--- config.mk ---
export PLATFORM = ihp-sg13g2
export DESIGN_NAME = cpu_instr_loader
export DESIGN_NICKNAME = d
export VERILOG_FILES = /design/src/rtl/cpu_loader_pkg.sv /design/src/rtl/cpu_instr_loader.sv
export SDC_FILE = /design/constraint.sdc
export NUM_CORES = 1
export LEC_CHECK = 0
export ABC_AREA = 1
export ABC_CLOCK_PERIOD_IN_PS = 4050
export BUFFER_PORTS_ARGS = -buffer_cell sg13g2_buf_2
export CAP_MARGIN = 0
export CORE_MARGIN = 20
export CORE_UTILIZATION = 45
export DETAILED_ROUTE_END_ITERATION = 12
export PLACE_DENSITY = 0.63
export SYNTH_ARGS = -nofsm -noshare
export SYNTH_HDL_FRONTEND = slang
export SYNTH_SLANG_ARGS = --single-unit
--- constraint.sdc ---
create_clock -name clk -period 4.05 [get_ports clk]
set_clock_uncertainty 0.1 [all_clocks]
set_input_delay 0.6075 -clock clk [delete_from_list [all_inputs] [get_ports clk]]
set_output_delay 0.6075 -clock clk [all_outputs]
set_load 0.005 [all_outputs]
--- src/rtl/cpu_loader_pkg.sv ---
// Shared definitions for the instruction loader: FSM states and default IMEM size.
package cpu_loader_pkg;
  localparam int IMEM_WORDS_DEF = 16384;

  typedef enum logic [2:0] {
    S_IDLE, S_LEN_LO, S_LEN_HI, S_DATA, S_WRITE, S_DONE, S_ERR
  } ld_state_e;
endpackage

--- src/rtl/cpu_instr_loader.sv ---
// Streams a length-prefixed byte image from a host into instruction memory,
// holding the CPU in reset until the image has been fully written.
module cpu_instr_loader
  import cpu_loader_pkg::*;
#(
  parameter int IMEM_WORDS = IMEM_WORDS_DEF
) (
  input  logic        clk,
  input  logic        rst,
  input  logic        start,
  input  logic [7:0]  in_data,
  input  logic        in_valid,
  output logic        in_ready,
  output logic [15:0] imem_addr,
  output logic        imem_wrt_en,
  output logic [31:0] imem_wrt_data,
  output logic        cpu_hold,
  output logic        load_done,
  output logic        load_err
);

  ld_state_e   state_q, state_d;
  logic [15:0] count_q, count_d;
  logic [15:0] words_q, words_d;
  logic [1:0]  bcnt_q, bcnt_d;
  logic [31:0] data_q, data_d;
  logic [15:0] addr_q, addr_d;
  logic        rdy_q, wr_q, hold_q, done_q, err_q;
  logic        acc;
  logic [15:0] len_full;

  assign acc      = in_valid && rdy_q;
  assign len_full = {in_data, count_q[7:0]};

  always_comb begin
    state_d = state_q;
    count_d = count_q;
    words_d = words_q;
    bcnt_d  = bcnt_q;
    data_d  = data_q;
    addr_d  = addr_q;
    case (state_q)
      S_IDLE: if (start) begin
        state_d = S_LEN_LO;
        words_d = '0;
        bcnt_d  = '0;
        addr_d  = '0;
      end
      S_LEN_LO: if (acc) begin
        count_d[7:0] = in_data;
        state_d      = S_LEN_HI;
      end
      S_LEN_HI: if (acc) begin
        count_d[15:8] = in_data;
        if (len_full == 16'd0)                          state_d = S_DONE;
        else if ({1'b0, len_full} > 17'(IMEM_WORDS))    state_d = S_ERR;
        else                                            state_d = S_DATA;
      end
      S_DATA: if (acc) begin
        // little-endian: the first byte ends up in [7:0] after four shifts
        data_d = {in_data, data_q[31:8]};
        bcnt_d = bcnt_q + 2'd1;
        if (bcnt_q == 2'd3) state_d = S_WRITE;
      end
      S_WRITE: begin
        words_d = words_q + 16'd1;
        if (words_q + 16'd1 == count_q) begin
          state_d = S_DONE;
        end else begin
          // only advance when another word follows, so 0xFFFC never wraps
          state_d = S_DATA;
          addr_d  = addr_q + 16'd4;
        end
      end
      S_DONE:  state_d = S_DONE;
      S_ERR:   state_d = S_ERR;
      default: state_d = S_IDLE;
    endcase
  end

  always_ff @(posedge clk) begin
    if (rst) begin
      state_q <= S_IDLE;
      count_q <= '0;
      words_q <= '0;
      bcnt_q  <= '0;
      data_q  <= '0;
      addr_q  <= '0;
      rdy_q   <= 1'b0;
      wr_q    <= 1'b0;
      hold_q  <= 1'b1;
      done_q  <= 1'b0;
      err_q   <= 1'b0;
    end else begin
      state_q <= state_d;
      count_q <= count_d;
      words_q <= words_d;
      bcnt_q  <= bcnt_d;
      data_q  <= data_d;
      addr_q  <= addr_d;
      rdy_q   <= (state_d == S_LEN_LO) || (state_d == S_LEN_HI) || (state_d == S_DATA);
      wr_q    <= (state_d == S_WRITE);
      hold_q  <= (state_d != S_DONE);
      done_q  <= (state_d == S_DONE);
      err_q   <= (state_d == S_ERR);
    end
  end

  assign in_ready      = rdy_q;
  assign imem_addr     = addr_q;
  assign imem_wrt_en   = wr_q;
  assign imem_wrt_data = data_q;
  assign cpu_hold      = hold_q;
  assign load_done     = done_q;
  assign load_err      = err_q;

endmodule

==> Word level (Yosys, flattened, before mapping) <==
Cells that the tools add are included.
{ "word_totals": {"register_bits": 90, "word_cells": 63} }
{ "op_classes": {"addsub": 3, "magnitude_cmp": 1, "eq_ne": 18, "n_mux": 16, "reduce_logical": 13} }
{ "op_table": {"columns": ["cell", "count"], "rows": [
  ["case mux 16 bit (2 select lines)", 2],
  ["2-to-1 mux 16 bit", 2],
  ["2-to-1 mux 3 bit", 8],
  ["case mux 3 bit (7 select lines)", 1],
  ["== test 3 bit (second input constant)", 6],
  ["adder 16 x 1 -> 16 bit (second input constant)", 1],
  ["adder 16 x 3 -> 16 bit (second input constant)", 1],
  ["== test 16 bit", 1],
  ["> comparator 16 x 15 -> 1 bit (second input constant)", 1],
  ["zero test 16 bit", 1],
  ["== test 3 x 2 -> 1 bit (second input constant)", 4],
  ["AND reduction 2 bit", 4],
  ["== test 3 x 1 -> 1 bit (second input constant)", 2],
  ["!= test 2 bit (second input constant)", 3],
  ["AND reduction 3 bit", 2],
  ["2-to-1 mux 2 bit", 2],
  ["case mux 2 bit (2 select lines)", 1],
  ["nonzero test 2 bit", 2],
  ["zero test 3 bit", 1],
  ["!= test 3 bit (second input constant)", 1],
  ["adder 2 x 1 -> 2 bit (second input constant)", 1],
  ["== test 2 bit (second input constant)", 1],
  ["logical OR 1 bit", 2],
  ["logical AND 1 bit", 1]
]} }

==> Depth between registers and ports, before layout <==
Gate-level depths: netlist (run 1).
{ "depth": {"depth_word": 8, "depth_mapped": 26} }

==> Worst setup path before layout (run 1) <==
Ideal clock, no wire load.
{ "synth_path": {"kind": "register to register", "start": "reg words_q[1]", "end": "reg addr_q[3], in the netlist imem_addr[3]", "t_arrival_ns": 1.888, "required_ns": 3.830, "setup_slack_ns": 1.941, "stages_incl_launch_ff": 19, "path_buffers": 3, "synth_period_minus_slack_ns": 2.109, "path_cell_list": "dfrbpq_1 > buf_8 > nand3_1 > nor3_2 > nand4_1 > buf_4 > nor3_2 > nand3_1 > nor3_2 > nand3_1 > nand2_2 > nand2_2 > nand2_1 > nand3_1 > nand2_2 > nand2_2 > buf_8 > nand2_1 > nor2b_2"} }
{ "synth_via": {"elab_chain_cells": 4} }
{ "synth_lines": {"columns": ["item", "line", "source"], "rows": [
  ["start: declaration", "cpu_instr_loader.sv:24", "logic [15:0] words_q, words_d;"],
  ["start signal: assignment", "cpu_instr_loader.sv:97", "words_q <= words_d;"],
  ["adder 16 x 1 -> 16 bit", "cpu_instr_loader.sv:67", "if (words_q + 16'd1 == count_q) begin"],
  ["== test 16 bit", "cpu_instr_loader.sv:67", null],
  ["!= test 2 bit (no line)", null, null],
  ["AND reduction 3 bit (no line)", null, null],
  ["end signal: assignment", "cpu_instr_loader.sv:100", "addr_q <= addr_d;"],
  ["end: declaration", "cpu_instr_loader.sv:27", "logic [15:0] addr_q, addr_d;"]
]} }
Every way passes these cells.
A chain may end at the register's enable or synchronous reset.

==> Worst setup path after layout (run 1) <==
{ "layout_path": {"start": "reg words_q[0]", "end": "reg hold_q, in the netlist cpu_hold"} }
{ "layout_via": {"elab_chain_cells": 5} }
{ "layout_lines": {"columns": ["item", "line", "source"], "rows": [
  ["adder 16 x 1 -> 16 bit", "cpu_instr_loader.sv:67", null],
  ["== test 16 bit", "cpu_instr_loader.sv:67", null],
  ["2-to-1 mux 3 bit", "cpu_instr_loader.sv:67", null],
  ["case mux 3 bit (7 select lines)", "cpu_instr_loader.sv:42", "case (state_q)"],
  ["!= test 3 bit", "cpu_instr_loader.sv:103", "hold_q <= (state_d != S_DONE);"],
  ["end signal: assignment", "cpu_instr_loader.sv:103", null],
  ["end: declaration", "cpu_instr_loader.sv:28", "logic rdy_q, wr_q, hold_q, done_q, err_q;"]
]} }
Every way passes these cells.

==> summary.txt, run 1 <==
Timing
  • Fmax: 375 MHz
  • Max-fanout violation count: 1
  • Setup TNS: 0 ns
  • Relative slew margins: 0.883
  • Tmin final: 2.67 ns
  • Final Cycle Share: 0.659
  • Slew Viols, Final: 0
  • Worst Setup Slack, final: 1.38 ns
  • Worst slew pin tran: 0.293 ns
  • Final hold vios: 0
  • Unrepaired setup endpoints after global routing: no
  • # setup viols final: 0

Synthesis
  • #FFs+latches synth: 88
  • Mean Syn Cell Area: 14.6 um^2
  • Synthesized area: 0.00841 mm^2
  • Mapped Cells: 577
  • Yosys cell types: 26
  • Synth warn: 1
  • Sequential element share of the synthesized area: 0.513

Routing
  • WL per Instance: 20.2 um
  • Metal2 wire length: 8560 um
  • Vias: 3943
  • Via-to-Cell Ratio: 5.21
  • Final WL: 15300 um
  • Drt first pass iters: 4
  • Antenna viol nets, final: 0
  • WL Metal3: 6570 um
  • Metal4 wire len: 123 um
  • Drt drc: 0
  • Initial DRC Count: 133

Worst hold path
  • Hold WC Path Type: reg -> reg

Clock network
  • Num CTS Buffers: 17
  • CTS tree: built
  • Sinks on Clock Net: 88
  • Cts repair resizes: 0
  • CTS Buffer Depth: 2
  • Clock root cell: buf_4
  • Postcts setup bufs: 0
  • Hold_buf cts: 0
  • H-tree levels: 4
  • Clk Latency, worst-skew pair: 0.34 ns
  • CTS clk-pin slew, worst paths: 0.04 ns

Setup path
  • Worst reg2reg endpoint: cpu_hold$_SDFF_PP1_
  • Setup crit end: cpu_hold$_SDFF_PP1_
  • Crit. End Element: register
  • R2R cell count: 17
  • Crit. Startpoint: words_q[0]$_SDFFE_PP0P_
  • Critical path peak fanout: 8
  • Worst setup path class: reg -> reg
  • Flop-to-flop setup slack: 1.38 ns
  • Crit path largest cell delay: 0.27 ns
  • Crit path arrival time: 2.79 ns
  • Worst EP required: 4.18 ns
  • Worst path most repeated cell: nand2_1
  • Worst path cell trace: nand3_1 > nor3_2 > nand4_1 > nor3_2 > nand4_1 > nand2_1 > nand2_1 > xnor2_1 > nor2b_1 > nand3_1 > nand2_2 > buf_1 > nand2_2 > inv_1 > nand2_1 > nor2_2 > inv_1
  • FF-to-FF Start: words_q[0]$_SDFFE_PP0P_
  • CP max-delay cell: dfrbpq_1
  • Startpoint types: register

Pwr
  • Peak supply drop: 1.45 mV
  • Pwr/cell area: 183 mW/mm^2
  • Leak Pwr: 537 nW

Die
  • Number of I/O pins: 65
  • Tap cell count: 0
  • Core Area: 0.0180 mm^2
  • Die X-Extent: 177 um
  • Starting Density: 0.466
  • Die Height: 177 um
  • Num rows: 35
  • Die area: 0.0312 mm^2

Layout
  • # fillers: 1054
  • Final core occ: 0.556
  • Most frequent cells in the layout: 95 x inv_1, 89 x nand2_1, 88 x dfrbpq_1, 88 x tiehi, 77 x a21oi_1
  • Commonest non-fill, non-tap cell in the layout: inv_1
  • Layout area overhead: 19.1%
  • # diodes: 0
  • Non-Filler Instances: 757
  • Layout cell share with drive strength beyond 1: 0.156
  • Final Net Count: 763

Status
  • Status: complete, but fails checks
  • Failing checks: fanout limit

Global route
  • Grt total ovfl: 0
  • First-pass GRT wire length: 24500 um
  • Vias in the first global route: 3979
  • Gr usage total: 0.0684
  • Largest net degree at the start of global routing: 17
  • Antenna violations before repair: 0

Place
  • Setup WS pre-CTS: 1.40 ns
  • Hpwl dp: 12100 um
  • GP Congestion: 0.508
  • PortBufs: 62
  • Inst Count DP: 732

Run
  • MaxCap Viol Count: 0
==> where the power goes <==
part	internal, mW	total, mW	switching (mW)
logic	0.0336	0.100	0.0666
clock network	0.304	0.531	0.226
registers	1.19	1.20	0.00811
==> worst min-delay path by stage <==
stage / startpoint / to / slack (ns) / depth (start not counted)
CTS: imem_wrt_data[6]$_SDFFE_PP0P_ / imem_wrt_data[6]$_SDFFE_PP0P_ / 0.19 / 2
finish: imem_wrt_data[6]$_SDFFE_PP0P_ / imem_wrt_data[6]$_SDFFE_PP0P_ / 0.19 / 2
detailed placement: imem_wrt_data[6]$_SDFFE_PP0P_ / imem_wrt_data[6]$_SDFFE_PP0P_ / 0.18 / 2
global placement: imem_wrt_data[4]$_SDFFE_PP0P_ / imem_wrt_data[4]$_SDFFE_PP0P_ / 0.18 / 2
floorplan: imem_wrt_data[4]$_SDFFE_PP0P_ / imem_wrt_data[4]$_SDFFE_PP0P_ / 0.17 / 2
global route: imem_wrt_data[6]$_SDFFE_PP0P_ / imem_wrt_data[6]$_SDFFE_PP0P_ / 0.21 / 2
==> synthesized netlist by cell type <==
cell,count,area (um^2)
a21oi_1,77,699
a22oi_1,2,21.7
and4_1,1,14.5
buf_1,23,167
buf_4,2,29.0
buf_8,3,70.8
dfrbpq_1,88,4310
inv_1,87,474
nand2_1,89,646
nand2_2,20,218
nand2b_1,9,81.6
nand3_1,34,308
nand4_1,5,54.4
nor2_1,32,232
nor2_2,15,163
nor2b_1,4,36.3
nor2b_2,1,12.7
nor3_1,9,81.6
nor3_2,3,49.0
nor4_1,3,32.7
o21ai_1,53,481
or2_1,1,9.07
tiehi,1,7.26
tielo,1,7.26
xnor2_1,12,174
xor2_1,2,29.0
==> registers in the layout, summed over array words and instances (netlist names) <==
register	count
imem_addr	14
bcnt_q	2
imem_wrt_en	1
load_err	1
count_q	16
load_done	1
in_ready	1
state_q	3
words_q	16
cpu_hold	1
imem_wrt_data	32
==> cell type report <==
cell class              count  area (um^2)  share of cell area
flip-flops and latches     88         4310               0.430
tie cells                  90          653              0.0652
repair buffers             95          802              0.0800
clock buffers              17          392              0.0391
inverters                  87          474              0.0473
clock inverters             8         43.5             0.00435
multi-input cells         372         3340               0.334
==> cells by family (layout without fill, tap and decap cells) <==
| kind of cell | Yosys count | in the layout | synth area share |
|---|---|---|---|
| buf+inv | 115 | 207 | 0.0880 |
| other cells | 2 | 90 | 0.00173 |
| flops | 88 | 88 | 0.513 |
| simple gates | 226 | 226 | 0.231 |
| xor+xnor | 14 | 14 | 0.0242 |
| compound gates | 132 | 132 | 0.143 |
==> per-stage QoR <==
stage               total power, mW  area, um^2  hold slack [ns]
finish                         1.83       10000            0.187
global route                   1.89       10000            0.211
CTS                            1.85       10000            0.191
detailed placement             1.32        9580            0.180
global placement               1.31        9580            0.176
floorplan                      1.28        9050            0.173
==> routing by layer <==
layer,up-vias,track usage,share of wire
Metal2,1734,0.178,0.56
Metal3,31,0.105,0.43
Metal1,2178,-,-
Metal4,0,0,0.0081
Metal5,-,0,0
==> critical path: cells and delay by family, from the launching register on <==
family        cells  cell delay, ns
buf+inv           3            0.27
simple gates     13            1.83
flops             1            0.27
xor+xnor          1            0.08
Note: power is estimated with default switching activity, not from simulation.
==> run 2: changes to the inputs <==
ABC_AREA = 0   (was 1)
ABC_CLOCK_PERIOD_IN_PS = 2400   (was 4050)
PLACE_DENSITY = 0.65   (was 0.63)
clock period = 2.4 ns   (was 4.05 ns; I/O delays follow)
==> run 2 against run 1 <==
Net effect:
- power is 95% higher
- count of clock-buffer cells in the layout unchanged
- critical path type unchanged
- largest power group unchanged
- combinational power is 9% higher
- hold slack worse by 0.054 ns
- sequential power rose by 67%
- clock power rose to 2.8 times the previous value
- critical path depth is 8 lower
- non-clock buffer count rose by 7
- utilization down 0.18 points
- final cell count is 3.2% lower
- synthesized area rose by 6.0%
- sequential cell count unchanged
- highest routed layer unchanged
- the flow still finishes with violations (fanout limit)
==> summary.txt, run 2 <==
Status
  • Status: complete, but fails checks
  • Failing checks: fanout limit

Routing
  • Final WL: 16700 um
  • Drt first pass iters: 4
  • Initial DRC Count: 263
  • Via-to-Cell Ratio: 5.65
  • Drt drc: 0
  • WL per Instance: 22.8 um
  • Vias: 4142
  • Antenna viol nets, final: 0

Clock network
  • CTS tree: built
  • Hold_buf cts: 0
  • Postcts setup bufs: 0
  • CTS clk-pin slew, worst paths: 0.03 ns
  • Clk Latency, worst-skew pair: 0.30 ns
  • Cts repair resizes: 0
  • Sinks on Clock Net: 88
  • Num CTS Buffers: 17
  • H-tree levels: 4
  • Clock root cell: buf_8
  • CTS Buffer Depth: 2

Setup path
  • Worst Path Buf+Inv: 1
  • Crit path arrival time: 2.29 ns
  • Crit path largest cell delay: 0.37 ns
  • Setup crit end: imem_addr[14]$_SDFFE_PP0P_
  • Crit. Startpoint: words_q[7]$_SDFFE_PP0P_
  • Flop-to-flop setup slack: 0.19 ns
  • Worst path cell trace: nand4_1 > nor4_2 > mux2_1 > nand4_1 > nor4_2 > a21o_2 > buf_1 > a21oi_1 > mux2_1
  • Critical path peak fanout: 8
  • Worst EP required: 2.47 ns
  • Worst setup path class: reg -> reg
  • Largest delay contributor family on the critical path: simple AND/OR/NAND/NOR gates
  • Crit. End Element: register
  • Critical path depth in cells: 9
  • Worst reg2reg endpoint: imem_addr[14]$_SDFFE_PP0P_
  • R2R cell count: 9
  • FF-to-FF Start: words_q[7]$_SDFFE_PP0P_
  • CP max-delay cell: nand4_1
  • Startpoint types: register

Synthesis
  • Ys flop type: dfrbpq_1
  • #FFs+latches synth: 88
  • Sequential element share of the synthesized area: 0.483
  • Synth top area cells: dfrbpq_1 48%, a21oi_1 8.5%, nand2_1 8.4%
  • Yosys cell types: 37
  • Synthesized area: 0.00892 mm^2
  • Yosys top cell by area: dfrbpq_1
  • Synth top area share: 0.483
  • Most frequent cell after synthesis: nand2_1
  • Mapped Cells: 569
  • Mean Syn Cell Area: 15.7 um^2
  • Synth warn: 1
  • Commonest cells in the netlist: 103 x nand2_1, 88 x dfrbpq_1, 84 x a21oi_1

Timing
  • Tmin final: 2.21 ns
  • Final Cycle Share: 0.922
  • Fmax: 452 MHz
  • Relative slew margins: 0.812
  • Unrepaired setup endpoints after global routing: no
  • Max-fanout violation count: 1
  • # setup viols final: 0
  • WHS: 0.133 ns
  • Worst slew pin tran: 0.472 ns
  • Slew Viols, Final: 0
  • Final hold vios: 0
  • Setup TNS: 0 ns

Pwr
  • Sequential power share: 0.558
  • Int Pwr: 3.03 mW
  • Peak supply drop: 4.13 mV
  • Clock network fraction of total power: 0.412
  • Pwr/cell area: 339 mW/mm^2
  • Switching share of power: 0.153
  • Switching Power: 549 uW
  • Leak Pwr: 579 nW
  • Comb power frac: 0.030
  • Total Power: 3.58 mW

Place
  • GP Congestion: 0.520
  • Inst Count DP: 708
  • Hpwl dp: 13000 um
  • PortBufs: 62
  • Area after DPL: 0.00977 mm^2

Layout
  • Commonest non-fill, non-tap cell in the layout: nand2_1
  • # fillers: 1074
  • Non-Filler Instances: 733
  • Max reg flops: 32
  • Layout area overhead: 18.4%
  • Design area: 0.0106 mm^2
  • # diodes: 0
  • Layout cell share with drive strength beyond 1: 0.116
  • Final Net Count: 739
  • Most frequent cells in the layout: 103 x nand2_1, 88 x dfrbpq_1, 88 x tiehi

Die
  • Tap cell count: 0
  • Number of I/O pins: 65
  • Die area: 0.0327 mm^2
  • Num rows: 36
  • Starting Density: 0.468
  • Die X-Extent: 181 um
  • Core Area: 0.0191 mm^2
  • Die Height: 181 um

Run
  • MaxCap Viol Count: 0

Global route
  • Largest net degree at the start of global routing: 17
  • Vias in the first global route: 4195
  • First-pass GRT wire length: 26800 um
  • Gr usage total: 0.0696
  • Grt total ovfl: 0
  • Antenna violations before repair: 0

Worst hold path
  • Hold WC Path Type: in -> reg
## run 2: worst reg2reg max path, delay by kind of cell (launching register included)
kind | cells | stage delay [ns]
buffers and inverters | 1 | 0.18
DFF | 1 | 0.25
AOI/OAI and AO/OA | 2 | 0.32
muxes | 2 | 0.30
and+or+nand+nor | 4 | 0.94
## run 2: metal layers
metal / GRT usage / up-vias / routed length, um
Metal2: 0.178 / 1861 / 9180
Metal1: - / 2230 / -
Metal4: 0 / 0 / 215
Metal5: 0 / - / 0
Metal3: 0.109 / 51 / 7340
## run 2: logic make-up (layout without fill, tap and decap cells)
family / after synthesis / count (layout) / synth area share
muxes: 10 / 10 / 0.0205
DFF: 88 / 88 / 0.483
buffers and inverters: 74 / 150 / 0.0859
AOI/OAI and AO/OA: 133 / 133 / 0.144
xor gates and xnor gates: 14 / 14 / 0.0228
and+or+nand+nor: 248 / 248 / 0.242
other: 2 / 90 / 0.00163
## run 2: layout make-up
class | count | area (um^2) | share of cell area
Timing Repair Buffer | 102 | 853 | 0.0807
Inverter | 23 | 125 | 0.0119
Sequential cell | 88 | 4310 | 0.408
Clock inverter | 8 | 43.5 | 0.00412
Clock buffer | 17 | 749 | 0.0710
Tie cell | 90 | 653 | 0.0618
Multi-Input combinational cell | 405 | 3830 | 0.362
## run 2: worst min path at each step
| stage | slack (ns) | from | cells after the start | endpoint |
|---|---|---|---|---|
| finish | 0.13 | rst | 2 | state_q[2]$_SDFF_PP0_ |
| global route | 0.13 | rst | 2 | state_q[2]$_SDFF_PP0_ |
| CTS | 0.12 | rst | 2 | state_q[2]$_SDFF_PP0_ |
| detailed placement | 0.19 | imem_wrt_data[4]$_SDFFE_PP0P_ | 2 | imem_wrt_data[4]$_SDFFE_PP0P_ |
| global placement | 0.19 | imem_wrt_data[6]$_SDFFE_PP0P_ | 2 | imem_wrt_data[6]$_SDFFE_PP0P_ |
| floorplan | 0.19 | count_q[10]$_SDFFE_PP0P_ | 2 | count_q[10]$_SDFFE_PP0P_ |
## run 2: power groups by stage
| stage | sequential (mW) | clock, mW | combinational (mW) |
|---|---|---|---|
| after floorplan | 2.01 | 0 | 0.0774 |
| after global placement | 2.02 | 0 | 0.104 |
| after detailed placement | 2.02 | 0 | 0.106 |
| after CTS | 2.00 | 1.50 | 0.106 |
| after global routing | 2.00 | 1.56 | 0.122 |
| final | 2.00 | 1.48 | 0.109 |
## run 2: metrics by stage
step	worst slack (ns)	utilization
detailed placement	0.207	0.512
global placement	0.326	0.512
global route	0.0249	0.554
CTS	0.210	0.554
finish	0.187	0.554
floorplan	0.659	-
==> run 3: changes to the inputs <==
CORE_MARGIN = unset   (was 20)
GPL_ROUTABILITY_DRIVEN = 1   (was unset)
PLACE_DENSITY = 0.67   (was 0.65)
==> run 3 against run 2 <==
Net effect:
- the flow still finishes with violations (fanout limit)
- routed wire length is 1.7% higher
- cell area is 0.48% higher
- maximum frequency is 4.9% higher
- combinational power hardly changed
- power hardly changed
- via count is 0.12% higher
- clock power hardly changed
- sequential cell count stayed put
- critical path depth stayed put
- critical endpoint is now imem_addr[13]$_SDFFE_PP0P_
- largest cell class unchanged
==> summary.txt, run 3 (synthesis gave the netlist of run 2 again) <==
Layout
  • Non-Filler Instances: 739
  • # diodes: 0
  • # fillers: 1070
  • Most frequent cells in the layout: 103 x nand2_1, 88 x dfrbpq_1, 88 x tiehi
  • Commonest non-fill, non-tap cell in the layout: nand2_1
  • Layout cell share with drive strength beyond 1: 0.116
  • Layout area overhead: 19.0%
  • Max reg flops: 32
  • Design area: 0.0106 mm^2
  • Final Net Count: 745

Clock network
  • Clock root cell: buf_8
  • Clk Latency, worst-skew pair: 0.29 ns
  • Num CTS Buffers: 17
  • CTS clk-pin slew, worst paths: 0.03 ns
  • Sinks on Clock Net: 88
  • CTS Buffer Depth: 2
  • CTS tree: built
  • Cts repair resizes: 0
  • Postcts setup bufs: 0
  • Hold_buf cts: 0
  • H-tree levels: 4

Setup path
  • Worst setup path class: reg -> reg
  • Critical path peak fanout: 8
  • CP max-delay cell: dfrbpq_1
  • Worst EP required: 2.48 ns
  • Crit path largest cell delay: 0.26 ns
  • Startpoint types: register
  • Crit. End Element: register
  • Worst path cell trace: nand3_1 > nor4_2 > mux2_1 > nand4_1 > nor4_2 > a21o_2 > buf_1 > a21oi_1 > mux2_1
  • Worst Path Buf+Inv: 1
  • Largest delay contributor family on the critical path: simple AND/OR/NAND/NOR gates
  • Crit path arrival time: 2.19 ns

Routing
  • Metal4 wire len: 312 um
  • Vias: 4147
  • Drt first pass iters: 5
  • WL per Instance: 23.0 um
  • Via-to-Cell Ratio: 5.61
  • Highest metal used: Metal5
  • Final WL: 17000 um
  • WL Metal3: 7160 um
  • Antenna viol nets, final: 0
  • Metal2 wire length: 9520 um
  • Drt drc: 0
  • Initial DRC Count: 247

Die
  • Tap cell count: 0
  • Die area: 0.0309 mm^2
  • Number of I/O pins: 65
  • Die Height: 176 um
  • Die X-Extent: 176 um
  • Core Area: 0.0191 mm^2
  • Num rows: 36
  • Starting Density: 0.468

Place
  • Hpwl dp: 13400 um
  • Setup WS pre-CTS: 0.211 ns
  • Area after DPL: 0.00979 mm^2
  • Inst Count DP: 711
  • GP Congestion: 0.504
  • PortBufs: 62

Timing
  • Worst Setup Slack, final: 0.290 ns
  • # setup viols final: 0
  • Final Cycle Share: 0.879
  • Max-fanout violation count: 1
  • Tmin final: 2.11 ns
  • Final hold vios: 0
  • Slew Viols, Final: 0
  • Fmax: 474 MHz
  • Unrepaired setup endpoints after global routing: no
  • Relative slew margins: 0.838
  • Setup TNS: 0 ns
  • Worst slew pin tran: 0.405 ns

Status
  • Status: complete, but fails checks
  • Failing checks: fanout limit

Global route
  • Gr usage total: 0.0773
  • Largest net degree at the start of global routing: 17
  • Antenna violations before repair: 0
  • First-pass GRT wire length: 27800 um
  • Grt total ovfl: 0
  • Vias in the first global route: 4283

Pwr
  • Peak supply drop: 11.5 mV
  • Pwr/cell area: 337 mW/mm^2
  • Leak Pwr: 580 nW
  • Total Power: 3.58 mW

Worst hold path
  • Hold WC Path Type: in -> reg

Run
  • MaxCap Viol Count: 0
==> run 3: power by group <==
| group | total, mW | switching [mW] | internal (mW) |
|---|---|---|---|
| clock | 1.48 | 0.468 | 1.01 |
| sequential | 2.00 | 0.00468 | 1.99 |
| combinational | 0.108 | 0.0752 | 0.0331 |
==> run 3: routing by layer <==
metal | vias to the layer above | global-route usage
Metal1 | 2246 | -
Metal2 | 1829 | 0.203
Metal3 | 70 | 0.116
Metal4 | 2 | 0
Metal5 | - | 0
==> run 3: final cells by class <==
class                   instances  area [um^2]  area share
clock inverters                 8         43.5     0.00410
inverters                      23          125      0.0118
clock buffers                  17          749      0.0706
flip-flops and latches         88         4310       0.406
tie cells                      90          653      0.0615
repair buffers                108          904      0.0851
multi-input cells             405         3830       0.361
==> run 3: path summary, 6_finish.rpt <==
| kind | cells past startpoint | end | from | slack [ns] |
|---|---|---|---|---|
| worst max-delay path | 9 | imem_addr[13]$_SDFFE_PP0P_ | words_q[4]$_SDFFE_PP0P_ | 0.29 |
| worst min register to register | 2 | imem_wrt_data[0]$_SDFFE_PP0P_ | imem_wrt_data[0]$_SDFFE_PP0P_ | 0.19 |
| worst max register to register | 9 | imem_addr[13]$_SDFFE_PP0P_ | words_q[4]$_SDFFE_PP0P_ | 0.29 |
| worst min-delay path | 3 | imem_wrt_data[26]$_SDFFE_PP0P_ | in_data[2] | 0.18 |
==> run 3: metrics by stage <==
step / util / hold slack, ns
after global routing: 0.556 / 0.159
after global placement: 0.513 / 0.187
after CTS: 0.555 / 0.157
final: 0.556 / 0.178
after detailed placement: 0.513 / 0.191
after floorplan: - / 0.185
==> run 3: worst register-to-register path, stage delays in order, from the launching register on <==
cell	delay [ns]
dfrbpq_1	0.26
nand3_1	0.26
nor4_2	0.23
mux2_1	0.15
nand4_1	0.14
nor4_2	0.20
a21o_2	0.19
buf_1	0.19
a21oi_1	0.13
mux2_1	0.15
